===== config.mk =====
export PLATFORM = ihp-sg13g2
export DESIGN_NAME = uart_tx_slave
export DESIGN_NICKNAME = d
export VERILOG_FILES = /design/src/rtl/uart_tx_slave.sv
export SDC_FILE = /design/constraint.sdc
export NUM_CORES = 1
export LEC_CHECK = 0
export BUFFER_PORTS_ARGS = -buffer_cell sg13g2_buf_2
export CAP_MARGIN = 15
export CORE_MARGIN = 24
export CORE_UTILIZATION = 42
export DETAILED_ROUTE_END_ITERATION = 8
export GPL_ROUTABILITY_DRIVEN = 0
export PLACE_DENSITY = 0.67
export SYNTH_ARGS = -nofsm -noshare
export SYNTH_HDL_FRONTEND = slang
export SYNTH_SLANG_ARGS = --single-unit

===== constraint.sdc =====
create_clock -name clk -period 3.55 [get_ports clk]
set_input_delay 0.71 -clock clk [delete_from_list [all_inputs] [get_ports clk]]
set_output_delay 0.71 -clock clk [all_outputs]
set_load 0.01 [all_outputs]

===== src/rtl/uart_tx_slave.sv =====
// Memory-mapped 8N1 UART transmitter (TXDATA / STATUS / BAUDDIV) with a 1-cycle bus response.
// Define UART_TX_FIFO_EN for a FIFO_DEPTH-entry transmit FIFO; otherwise a single holding register is used.
module uart_tx_slave #(
   parameter int unsigned FIFO_DEPTH  = 8,
   parameter logic [15:0] DEFAULT_DIV = 16'd433
) (
   input  logic        clk,
   input  logic        rst_n,
   input  logic        ss,
   input  logic        bstart,
   input  logic [31:0] addr,
   input  logic [31:0] wdata,
   input  logic [1:0]  tsize,
   input  logic        twrite,
   output logic [31:0] rdata,
   output logic        bdone,
   output logic        berror,
   output logic        tx
);
   localparam int unsigned CW = $clog2(FIFO_DEPTH) + 1;

   typedef enum logic [1:0] {IDLE, START, DATA, STOP} state_t;
   typedef enum logic [1:0] {REG_TXDATA, REG_STATUS, REG_BAUDDIV, REG_NONE} reg_t;

   state_t        state, state_n;
   reg_t          offset;
   logic [15:0]   baud_div;
   logic [15:0]   bit_cnt, cnt_n;
   logic [2:0]    bit_idx, idx_n;
   logic [7:0]    shreg, sh_n;
   logic [7:0]    head;
   logic [CW-1:0] count;
   logic [7:0]    count_ext;
   logic          full, empty, push, pop;
   logic          accept, req_err, div_we;
   logic [31:0]   resp_data, status_word;
   logic          unused_bits;

   assign unused_bits = ^{addr[31:4], addr[1:0], wdata[31:16]};
   assign accept      = ss && bstart;
   assign offset      = reg_t'(addr[3:2]);
   assign count_ext   = 8'(count);
   assign status_word = {16'h0000, count_ext, 5'b00000, empty, full, state != IDLE};

   // A failing transfer must have no side effect, so push/div_we are only raised on the success path.
   always_comb begin
      req_err   = 1'b0;
      push      = 1'b0;
      div_we    = 1'b0;
      resp_data = '0;
      if (accept) begin
         case (offset)
            REG_TXDATA: begin
               if (twrite) begin
                  if (full) req_err = 1'b1;
                  else      push    = 1'b1;
               end
            end
            REG_STATUS: begin
               if (!twrite) resp_data = status_word;
            end
            REG_BAUDDIV: begin
               if (tsize != 2'd2) req_err   = 1'b1;
               else if (twrite)   div_we    = 1'b1;
               else               resp_data = {16'h0000, baud_div};
            end
            default: req_err = 1'b1;
         endcase
      end
   end

   always_ff @(posedge clk or negedge rst_n) begin
      if (!rst_n) begin
         bdone    <= 1'b0;
         berror   <= 1'b0;
         rdata    <= '0;
         baud_div <= DEFAULT_DIV;
      end else begin
         bdone  <= accept;
         berror <= req_err;
         rdata  <= resp_data;
         if (div_we) baud_div <= wdata[15:0];
      end
   end

`ifdef UART_TX_FIFO_EN
   localparam int unsigned   PW         = CW - 1;
   localparam logic [CW-1:0] FULL_COUNT = CW'(FIFO_DEPTH);

   logic [7:0]    mem [FIFO_DEPTH];
   logic [PW-1:0] wr_ptr, rd_ptr;

   assign full  = (count == FULL_COUNT);
   assign empty = (count == '0);
   assign head  = mem[rd_ptr];

   always_ff @(posedge clk) begin
      if (push) mem[wr_ptr] <= wdata[7:0];
   end

   always_ff @(posedge clk or negedge rst_n) begin
      if (!rst_n) begin
         wr_ptr <= '0;
         rd_ptr <= '0;
         count  <= '0;
      end else begin
         if (push) wr_ptr <= wr_ptr + PW'(1);
         if (pop)  rd_ptr <= rd_ptr + PW'(1);
         case ({push, pop})
            2'b10:   count <= count + CW'(1);
            2'b01:   count <= count - CW'(1);
            default: count <= count;
         endcase
      end
   end
`else
   logic [7:0] hold_data;
   logic       hold_valid;

   assign full  = hold_valid;
   assign empty = !hold_valid;
   assign head  = hold_data;
   assign count = {{(CW-1){1'b0}}, hold_valid};

   always_ff @(posedge clk or negedge rst_n) begin
      if (!rst_n) begin
         hold_data  <= '0;
         hold_valid <= 1'b0;
      end else if (push) begin
         hold_data  <= wdata[7:0];
         hold_valid <= 1'b1;
      end else if (pop) begin
         hold_valid <= 1'b0;
      end
   end
`endif

   // Every state/bit entry reloads the timer from baud_div, so each bit lasts baud_div+1 clocks.
   always_comb begin
      state_n = state;
      cnt_n   = bit_cnt;
      idx_n   = bit_idx;
      sh_n    = shreg;
      pop     = 1'b0;
      unique case (state)
         IDLE: begin
            if (!empty) begin
               pop     = 1'b1;
               sh_n    = head;
               cnt_n   = baud_div;
               state_n = START;
            end
         end
         START: begin
            if (bit_cnt == '0) begin
               cnt_n   = baud_div;
               idx_n   = '0;
               state_n = DATA;
            end else begin
               cnt_n = bit_cnt - 16'd1;
            end
         end
         DATA: begin
            if (bit_cnt == '0) begin
               cnt_n = baud_div;
               sh_n  = {1'b0, shreg[7:1]};
               if (bit_idx == 3'd7) state_n = STOP;
               else                 idx_n   = bit_idx + 3'd1;
            end else begin
               cnt_n = bit_cnt - 16'd1;
            end
         end
         STOP: begin
            if (bit_cnt == '0) state_n = IDLE;
            else               cnt_n   = bit_cnt - 16'd1;
         end
      endcase
   end

   always_ff @(posedge clk or negedge rst_n) begin
      if (!rst_n) begin
         state   <= IDLE;
         bit_cnt <= '0;
         bit_idx <= '0;
         shreg   <= '0;
      end else begin
         state   <= state_n;
         bit_cnt <= cnt_n;
         bit_idx <= idx_n;
         shreg   <= sh_n;
      end
   end

   // Decoded straight from the state register so an asynchronous reset forces the line high at once.
   always_comb begin
      tx = 1'b1;
      unique case (state)
         START:   tx = 1'b0;
         DATA:    tx = shreg[0];
         default: tx = 1'b1;
      endcase
   end
endmodule


### After elaboration in Yosys (flattened, before gate mapping)

Cells that the tools add are included.

| storage, ports and cells | value |
|---|---|
| flip-flop bits (word level) | 88 |
| input bits | 71 |
| output and inout bits | 35 |
| word-level logic and storage cells | 79 |

| operators by class | value |
|---|---|
| add/sub/neg operators | 2 |
| eq/ne operators | 14 |
| multiplexer cells | 39 |
| reduce and logical (&&, ||, !) cells | 14 |

Operator list:

| cell | count |
|---|---|
| two-way mux 16 bit | 6 |
| one-hot mux 16 bit (3 select lines) | 1 |
| one-hot mux 16 bit (2 select lines) | 1 |
| zero test 16 bit | 1 |
| two-way mux 8 bit | 2 |
| inequality test 2 bit (second input constant) | 8 |
| one-hot mux 8 bit (2 select lines) | 1 |
| subtractor 16 x 1 -> 16 bit (second input constant) | 1 |
| two-way mux 1 bit | 15 |
| two-way mux 2 bit | 5 |
| two-way mux 3 bit | 3 |
| two-way mux 9 bit | 1 |
| one-hot mux 2 bit (4 select lines) | 1 |
| nonzero test 2 bit | 4 |
| == test 2 bit (second input constant) | 3 |
| one-hot mux 3 bit (2 select lines) | 1 |
| AND reduction 5 bit | 1 |
| == test 2 x 1 -> 1 bit (second input constant) | 2 |
| zero test 2 bit | 2 |
| AND reduction 4 bit | 1 |
| adder 3 x 1 -> 3 bit (second input constant) | 1 |
| == test 3 bit (second input constant) | 1 |
| one-hot mux 1 bit (3 select lines) | 1 |
| AND reduction 3 bit | 1 |
| 5 further kinds | 5 |

### Longest topological paths before layout

Gate-level depths: netlist of the first run.

| logic depth | value |
|---|---|
| depth in word-level cells | 5 |
| gate-level depth with buffers | 9 |
| gate-level depth less buffers | 6 |

### Least setup slack after synthesis of the first run

OpenSTA, ideal clock, no wires.

| path | value |
|---|---|
| path type | input -> register |
| from | input addr[3] |
| to | register baud_div[11] |
| setup time | 0.122 ns |
| arrival | 1.640 ns |
| data required time | 3.428 ns |
| setup slack | 1.788 ns |
| cell stages on the path | 6 |
| path buffers | 2 |
| cells stage by stage | inv_1 > nor4_1 > and3_1 > buf_1 > buf_1 > mux2_1 |

| between the ends | value |
|---|---|
| word-level cells in the longest chain between the ends | 3 |

RTL lines:

| element | line | text |
|---|---|---|
| start, declared | 11 | `input logic [31:0] addr,` |
| == test 2 bit | 52 | `case (offset)` |
| two-way mux 1 bit | 52 |  |
| two-way mux 1 bit | 51 | `if (accept) begin` |
| end signal, assigned | 82 | `if (div_we) baud_div <= wdata[15:0];` |
| end, declared | 27 | `logic [15:0] baud_div;` |

Every way passes these cells.
A chain may end at the register's enable or synchronous reset.

### Worst setup path after layout of the first run

| path | value |
|---|---|
| from | register bit_cnt[5] |
| to | register bit_cnt[7] |

| between the ends | value |
|---|---|
| word-level cells in the longest chain between the ends | 3 |

RTL lines:

| element | line | text |
|---|---|---|
| start, declared | 28 | `logic [15:0] bit_cnt, cnt_n;` |
| start signal, assigned | 188 | `bit_cnt <= cnt_n;` |
| subtractor 16 x 1 -> 16 bit or zero test 16 bit (tied branches) | -- |  |
| two-way mux 16 bit (tied with other cells) | 155, 164 |  |
| one-hot mux 16 bit (3 select lines) or AND reduction 2 bit (tied branches) | -- |  |

Several ways; a longest one is shown, not always the timed one. The select of a mux whose other input is x is not followed.

==> qor.yml, run 1 <==
outcome: "finished, violations left"
failed_checks: "max-fanout violations"
dieArea_sq_um: 28800
yosysSeqAreaShare_pct: 56.8
clk_latency_ns: 0.33
postCtsSetupBuffers: 0
avgRoutedWirePerCell_um: 27.4
slew_headroom_pct: 87.0
gr-total-overflow: 0
worst_slack_ns: 1.74
vias: 2601
fin_cells: 416
peakVddDrop_mv: 5.03
setup_viol: 0
drive_gt1_share_pct: 14.9
place_inst: 391
drc: 0
post-route-min-period_ns: 1.81
synth_seq_cells: 72
cts_buffer_depth: 2
worst_pin_slew_ns: 0.326
yosysWarnings: 1
hold_violations: 0
yosys_most_used_dff: "dfrbpq_1"
finalInstanceArea_sq_um: 7080
drv_slew: 0
hold_slack_ns: 0.291
placed_cell_area_sq_um: 6640
r2r_slack_ns: 1.74
crit_fanout: 8
postLayoutCoreUtil_pct: 49.8
area_growth_pct: 14.1
cts_hold_buf: 0
slowest_stage: "and4_1"
avgViaCountPerCell: 6.25
first_iter_violations: 195
drv_fanout: 1
io_pins: 106
cp_cell_sequence: "nor3_1 > and4_1 > nand2_2 > a21o_1 > buf_1 > buf_1 > mux2_1 > o21ai_1"
first_pass_iters: 4
finalPower_mw: 1.99
antennaDiodeCount: 0
die_h_um: 170
cts_tree: "done"
path_class: "reg -> reg"
pre_cts_ws_ns: 1.61
crit_arrival_ns: 2.01
fill_cells: 829
synth.avg_cell_area_sq_um: 18.5
num_rows: 31
powerDensity_nw_per_um2: 281
seq_area_sq_um: 3530
rsz0062_at_grt: "false"
max_stage_delay_ns: 0.31
fin_worst_skew_ns: 0.00425
root_buffer: "buf_4"
die_width_um: 170
hold_class: "reg -> reg"
antenna_violating_nets_post_route: 0
fin_crit_sh_pct: 50.9
routed_wl_um: 11400
taps: 0
initial_core_util_pct: 43.6
p_leak_nw: 480
grt_pass1_vias: 2722
port_buffers: 43
synth.distinct_cells: 31
netlist_area_sq_um: 6210
cts_resized: 0
numCtsBuffers: 17
multi_input_area_sq_um: 2300
syn_inst: 336
cp-end-kind: "flop"
dp_hpwl_um: 8920
antenna_found_initial: 0
clk_pin_slew_ns: 0.03
cp.required_ns: 3.75
cts.htree.levels: 4
nNetsFinal: 481
timing.max_cap.violations: 0
cp_common_cell: "buf_1"
tns_ns: 0
critPathLaunchType: "flop"
core_area_sq_um: 14200
cts.sinks: 72
grt_pass1_wl_um: 18200
grt_usage_pct: 5.65
fmax_mhz: 554
grt_max_degree: 17
worst max-delay path, delay by kind of cell (launching register included):
| kind | cells | cell delay, ns |
|---|---|---|
| flops | 1 | 0.19 |
| compound gates | 2 | 0.31 |
| buf+inv | 2 | 0.31 |
| mux | 1 | 0.15 |
| simple gates | 3 | 0.72 |
power by group:
part / switching [mW] / internal, mW / total (mW)
combinational: 0.0673 / 0.0713 / 0.139
clock: 0.214 / 0.346 / 0.560
sequential: 0.0584 / 1.23 / 1.29
flip-flops by register name, indices dropped and copies added, names as in the netlist:
signal,count
berror,1
bdone,1
rdata,16
bit_idx,3
state,2
bit_cnt,16
baud_div,16
head,8
full,1
shreg,8
synth_stat cells (4+ instances only):
cell type  number  area, sq um
dfrbpq_1       72         3530
nand2b_1        4         36.3
a22oi_1         7         75.9
a21oi_1        20          181
nand4_1         8         87.1
and2_1         16          145
inv_1          15         81.6
buf_2           5         45.4
a221oi_1        6         87.1
nor4_1          6         65.3
o21ai_1        24          218
nand3_1        18          163
nand2_1        19          138
buf_1          27          196
nor2_1         26          189
nor3_1          8         72.6
mux2_1         35          635
cell families after synthesis:
kind of cell / Yosys count / share of synthesized area, %
mux: 35 / 10.2
flops: 72 / 56.8
xor+xnor: 1 / 0.234
buf+inv: 50 / 6.05
compound gates: 58 / 9.26
other cells: 1 / 0.117
simple gates: 119 / 17.3
cell usage in the layout, fill, tap and decap left out:
cell type | synthesis | routed
buf_4 | 2 | 1
nor2b_1 | 3 | 3
o21ai_1 | 24 | 24
xnor2_1 | 1 | 1
or3_1 | 2 | 2
nor3_1 | 8 | 8
nor4_2 | 1 | 1
buf_1 | 27 | 32
buf_8 | 1 | 16
nand2_2 | 1 | 1
a221oi_1 | 6 | 6
nor4_1 | 6 | 6
nand2_1 | 19 | 19
and4_1 | 2 | 2
nand3b_1 | 1 | 1
dfrbpq_1 | 72 | 72
nand2b_1 | 4 | 4
inv_1 | 15 | 23
a21o_1 | 1 | 1
tielo | 1 | 16
nand4_1 | 8 | 8
nor2_1 | 26 | 26
or4_1 | 1 | 1
and2_1 | 16 | 16
a21oi_1 | 20 | 20
and3_1 | 2 | 2
mux2_1 | 35 | 35
buf_2 | 5 | 43
or2_1 | 1 | 1
a22oi_1 | 7 | 7
nand3_1 | 18 | 18
final timing paths:
kind                        startpoint    endpoint  cells past startpoint
max                         bit_cnt[5]  bit_cnt[7]                      8
min                        baud_div[9]    rdata[9]                      1
max reg2reg                 bit_cnt[5]  bit_cnt[7]                      8
min reg2reg                baud_div[9]    rdata[9]                      1
max in group asynchronous        rst_n    shreg[2]                      5
min in group asynchronous        rst_n    rdata[2]                      1
per-layer routing:
metal	vias up	global-route usage, %	routed length [um]
Metal5	-	0	0
Metal4	0	0	425
Metal3	64	9.53	5340
Metal2	1178	13.5	5640
Metal1	1359	-	-
area by class of cell:
cell class	count	area share [%]
repair buffers	75	8.79
multi-input cells	213	32.4
inverters	15	1.15
clock buffers	17	5.54
flip-flops and latches	72	49.8
clock inverters	8	0.615
tie cells	16	1.64
(Power assumes the default switching activity.)
==> run 2, diff against run 1 <==
- ABC_AREA: unset -> 1
- clock period: 3.55 -> 1.8 ns (I/O delays scaled with it)
==> run 2 against run 1 <==
The flow finishes with violations (max-fanout violations, negative setup slack). Non-clock buffer count increased by 50. Final area increased by 11%. Cell count increased by 25%. Total power increased by 96%.
==> qor.yml, run 2 <==
p_int_mw: 3.20
drv_fanout: 1
layout_common_cells: "dfrbpq_1 (71), buf_1 (60), buf_2 (52)"
metal4_length_um: 190
hold_violations: 0
seqPwrFrac_pct: 62.8
peakVddDrop_mv: 9.31
post-route-min-period_ns: 1.80
rsz0062_at_grt: "true"
finalInstanceArea_sq_um: 7850
grt_usage_pct: 5.76
gr-total-overflow: 0
synth_area_leader_cell: "dfrbpq_1"
path_class: "reg -> reg"
root_buffer: "buf_4"
cp_num_buf_inv: 4
clkPwrFrac_pct: 28.6
cp_common_cell: "nand3_1"
cts_buffer_depth: 2
tns_ns: -0.00473
slowest_stage: "dfrbpq_2"
slew_headroom_pct: 89.4
route.metal3.wl_um: 5350
cts.htree.levels: 4
crit_arrival_ns: 2.03
hold_class: "in -> reg"
taps: 0
initial_core_util_pct: 43.8
hold_slack_ns: 0.172
cpLargestDelayFamily: "simple AND/OR/NAND/NOR gates"
clk_latency_ns: 0.34
seq_area_sq_um: 3530
synth_commonest_cells: "dfrbpq_1 (72), nand2_1 (65), inv_1 (38), nand3_1 (36), nor2_1 (36)"
failed_checks: "max-fanout violations, negative setup slack"
dp_hpwl_um: 9230
antenna_found_initial: 0
place_inst: 471
yosysWarnings: 1
cp.required_ns: 2.02
setup_viol: 1
critPathLaunchType: "flop"
netlist_area_sq_um: 6240
avgViaCountPerCell: 5.45
core_area_sq_um: 14200
postLayoutCoreUtil_pct: 55.2
drv_slew: 0
antennaDiodeCount: 0
num_rows: 31
fin_cells: 522
numCtsBuffers: 17
synth_top_area_share_pct: 56.5
grt_pass1_wl_um: 18400
io_pins: 106
die_width_um: 170
powerDensity_nw_per_um2: 496
routed_wl_um: 12200
combPwrFrac_pct: 8.5
syn_inst: 387
swShare_pct: 18.0
worst_slack_ns: -0.00473
outcome: "finished, violations left"
grt_max_degree: 17
multi_input_area_sq_um: 2320
port_buffers: 43
p_leak_nw: 447
dieArea_sq_um: 28900
wl_metal2_um: 6630
vias: 2846
power.switching_uw: 700
max_stage_delay_ns: 0.19
timing.max_cap.violations: 0
drive_gt1_share_pct: 25.3
antenna_violating_nets_post_route: 0
clk_pin_slew_ns: 0.03
finalPower_mw: 3.90
synth.distinct_cells: 26
area_growth_pct: 25.8
top_regs: "baud_div x16, bit_cnt x16, rdata x16"
first_iter_violations: 160
fin_crit_sh_pct: 100
avgRoutedWirePerCell_um: 23.3
cp-end-kind: "flop"
fin_worst_skew_ns: 0.00509
final_common_cell: "dfrbpq_1"
synth_seq_cells: 72
cts.sinks: 72
grt_pass1_vias: 2862
cp_cell_sequence: "nor2_2 > nand4_1 > nor3_2 > nand3_1 > nor3_2 > nand3_1 > buf_4 > nor3_2 > nand3_1 > buf_4 > buf_16 > buf_16 > nand3_1 > nand3_1 > nand2_1"
ys_top_cells_by_area: "dfrbpq_1 (57%), nand2_1 (7.6%), nand3_1 (5.2%)"
first_pass_iters: 4
fmax_mhz: 554
drc: 0
yosysSeqAreaShare_pct: 56.5
synth.avg_cell_area_sq_um: 16.1
yosys_most_used_dff: "dfrbpq_1"
die_h_um: 170
crit_fanout: 5
cts_tree: "done"
nNetsFinal: 587
yosysMostFrequentCell: "dfrbpq_1"
pre_cts_ws_ns: -0.0856
fill_cells: 789
worst_pin_slew_ns: 0.266
placed_cell_area_sq_um: 6990
[run 2: timing repair]
| action | 4_1_cts | 5_1_grt |
|---|---|---|
| hold buffers | 0 | 0 |
| setup buffers | 16 | 11 |
| pin swaps | 3 | 16 |
| setup endpoints to repair | 20 | 25 |
| gates resized for setup | 4 | 35 |
[run 2: worst register-to-register path: stages (launching register included)]
cell	delay, ns
dfrbpq_2	0.19
nor2_2	0.07
nand4_1	0.15
nor3_2	0.11
nand3_1	0.13
nor3_2	0.11
nand3_1	0.11
buf_4	0.10
nor3_2	0.15
nand3_1	0.13
buf_4	0.12
buf_16	0.08
buf_16	0.07
nand3_1	0.04
nand3_1	0.11
nand2_1	0.05
[run 2: area by class of cell]
cell class / count / share of cell area, %
inverters: 39 / 2.87
repair buffers: 125 / 15.6
clock inverters: 8 / 0.555
multi-input cells: 245 / 29.6
tie cells: 16 / 1.48
flip-flops and latches: 72 / 45.0
clock buffers: 17 / 4.99
[run 2: per-layer routing]
metal   track usage, %  part of all wire [%]  vias up
Metal5               0                     0        -
Metal4          0.0156                   1.6        0
Metal3            9.31                    44       37
Metal2            14.3                    54     1268
Metal1               -                     -     1541
[run 2: path summary, 6_finish.rpt]
path | end | slack, ns | cells past startpoint | from
min reg2reg | bit_idx[1] | 0.28 | 2 | bit_idx[1]
max | bit_cnt[9] | -0.005 | 15 | bit_cnt[0]
min in group asynchronous | bit_cnt[3] | 0.29 | 1 | rst_n
min | baud_div[0] | 0.17 | 2 | wdata[0]
max in group asynchronous | bdone | 1.05 | 3 | rst_n
max reg2reg | bit_cnt[9] | -0.005 | 15 | bit_cnt[0]
[run 2: logic make-up (layout without fill, tap and decap cells)]
family	after synthesis	after routing	share of synthesized area (%)
and+or+nand+nor	169	169	22.5
DFF	72	72	56.5
buffers and inverters	69	189	7.91
AOI/OAI and AO/OA	59	59	8.67
xor gates and xnor gates	12	12	2.79
muxes	5	5	1.45
other	1	16	0.116
[run 2: power groups by stage]
stage	logic (mW)	registers, mW	clock network, mW
final	0.332	2.45	1.12
after global routing	0.381	2.46	1.21
after CTS	0.325	2.45	1.14
after detailed placement	0.323	2.47	0
after global placement	0.313	2.46	0
after floorplan	0.216	2.45	0
==> run 3, diff against run 2 <==
- BUFFER_PORTS_ARGS: -buffer_cell sg13g2_buf_2 -> -buffer_cell sg13g2_buf_4
==> run 3 against run 2 <==
The flow still finishes with violations (max-fanout violations, negative setup slack). First-iteration DRC count is 4.4% higher. Combinational power up 5%. Worst setup slack lost 0.015 ns. Flip-flop and latch count is the same. Register-to-register slack lost 0.02 ns. Die area is the same. Clock power is 4% higher. Cell count is 2.1% lower. Routed wire length decreased by 2.1%. Sequential power about the same.
==> qor.yml, run 3 (synthesis gave the netlist of run 2 again) <==
outcome: "finished, violations left"
failed_checks: "max-fanout violations, negative setup slack"
placed_cell_area_sq_um: 7200
grt_usage_pct: 5.89
drc: 0
core_area_sq_um: 14200
fill_cells: 791
path_class: "reg -> reg"
crit_arrival_ns: 2.03
seqPwrFrac_pct: 61.6
gr-total-overflow: 0
grt_pass1_wl_um: 18800
peakVddDrop_mv: 4.46
port_buffers: 43
cp_common_cell: "nor3_2"
max_stage_delay_ns: 0.19
drv_fanout: 1
first_pass_iters: 4
p_leak_nw: 452
hold_violations: 0
swShare_pct: 17.9
setup_viol: 8
cts_hold_buf: 0
finalPower_mw: 3.97
route.metal3.wl_um: 5140
p_int_mw: 3.25
metal4_length_um: 291
antenna_found_initial: 0
top_regs: "baud_div x16, bit_cnt x16, rdata x16"
vias: 2806
cp-end-kind: "flop"
clkPwrFrac_pct: 29.6
wl_metal2_um: 6440
taps: 0
final_common_cell: "dfrbpq_1"
nNetsFinal: 569
cts_tree: "done"
fin_crit_sh_pct: 101
antennaDiodeCount: 0
cp.required_ns: 2.01
powerDensity_nw_per_um2: 506
die_width_um: 170
grt_max_degree: 17
root_buffer: "buf_4"
multi_input_area_sq_um: 2260
grt_pass1_vias: 2894
drv_slew: 0
io_pins: 106
dieArea_sq_um: 28900
fmax_mhz: 549
initial_core_util_pct: 43.8
clk_pin_slew_ns: 0.04
avgRoutedWirePerCell_um: 23.3
die_h_um: 170
first_iter_violations: 167
numCtsBuffers: 17
cts.htree.levels: 4
worst_slack_ns: -0.0200
crit_fanout: 5
area_growth_pct: 25.5
slowest_stage: "dfrbpq_2"
combPwrFrac_pct: 8.8
avgViaCountPerCell: 5.49
num_rows: 31
pre_cts_ws_ns: -0.0341
finalInstanceArea_sq_um: 7830
worst_pin_slew_ns: 0.311
seq_area_sq_um: 3530
post-route-min-period_ns: 1.82
cts.sinks: 72
hold_class: "in -> reg"
critPathLaunchType: "flop"
fin_worst_skew_ns: 0.00495
routed_wl_um: 11900
rsz0062_at_grt: "true"
antenna_violating_nets_post_route: 0
cts_buffer_depth: 2
power.switching_uw: 711
timing.max_cap.violations: 0
drive_gt1_share_pct: 21.7
clk_latency_ns: 0.33
slew_headroom_pct: 87.6
layout_common_cells: "dfrbpq_1 (70), nand2_1 (59), buf_1 (55)"
cp_cell_sequence: "nor2_2 > nand4_1 > nor3_2 > nand3_1 > nor3_2 > nand3_1 > buf_4 > nor3_2 > nand2_2 > o21ai_1 > buf_4 > buf_8 > nand2_1 > nand2_1"
dp_hpwl_um: 9460
-- run 3: what timing repair did --
action                     in CTS  in global routing
setup buffers                   1                  6
pin swaps                       1                  8
cloned                          0                  0
setup endpoints to repair      11                 25
resized for setup               2                 17
-- run 3: worst paths after layout --
path | start | endpoint | slack, ns | depth (start not counted)
worst max-delay path | bit_cnt[0] | bit_cnt[13] | -0.02 | 14
worst min-delay path | wdata[4] | baud_div[4] | 0.19 | 2
worst max register to register | bit_cnt[0] | bit_cnt[13] | -0.02 | 14
worst min register to register | baud_div[5] | rdata[5] | 0.29 | 1
max in group asynchronous | rst_n | head[3] | 1.04 | 3
min in group asynchronous | rst_n | bit_cnt[0] | 0.23 | 1
-- run 3: critical path, delay by kind of cell, from the launching register on --
| family | cells | cell delay, ns |
|---|---|---|
| simple gates | 10 | 1.07 |
| buf+inv | 3 | 0.32 |
| flops | 1 | 0.19 |
| compound gates | 1 | 0.12 |
-- run 3: power by group through the flow --
stage	clock (mW)	sequential (mW)	combinational (mW)
floorplan	0	2.45	0.216
detailed placement	0	2.46	0.346
finish	1.17	2.44	0.349
CTS	1.20	2.44	0.350
global route	1.27	2.46	0.400
global placement	0	2.46	0.335
-- run 3: layer usage --
metal   vias up  share of wire, %  global-route usage [%]
Metal5        -              0.24                       0
Metal4        3               2.4                   0.156
Metal3       58                43                    9.29
Metal2     1233                54                    14.7
Metal1     1512                 -                       -
-- run 3: final cells by class --
type	count	area share, %
clock inverter	8	0.556
clock buffer	24	5.65
inverter	39	2.78
multi-input combinational	245	28.9
sequential	72	45.1
tie	16	1.48
timing repair buffer	107	15.5
-- run 3: stage by stage --
stage / instances / utilization, % / setup TNS [ns] / hold slack (ns)
after floorplan: 402 / - / -0.839 / 0.247
after global placement: 472 / 50.6 / -0.0188 / 0.270
after detailed placement: 472 / 50.6 / -0.109 / 0.283
after CTS: 505 / 54.2 / 0 / 0.169
after global routing: 511 / 55.0 / -4.78 / 0.159
final: 511 / 55.0 / -0.0495 / 0.186
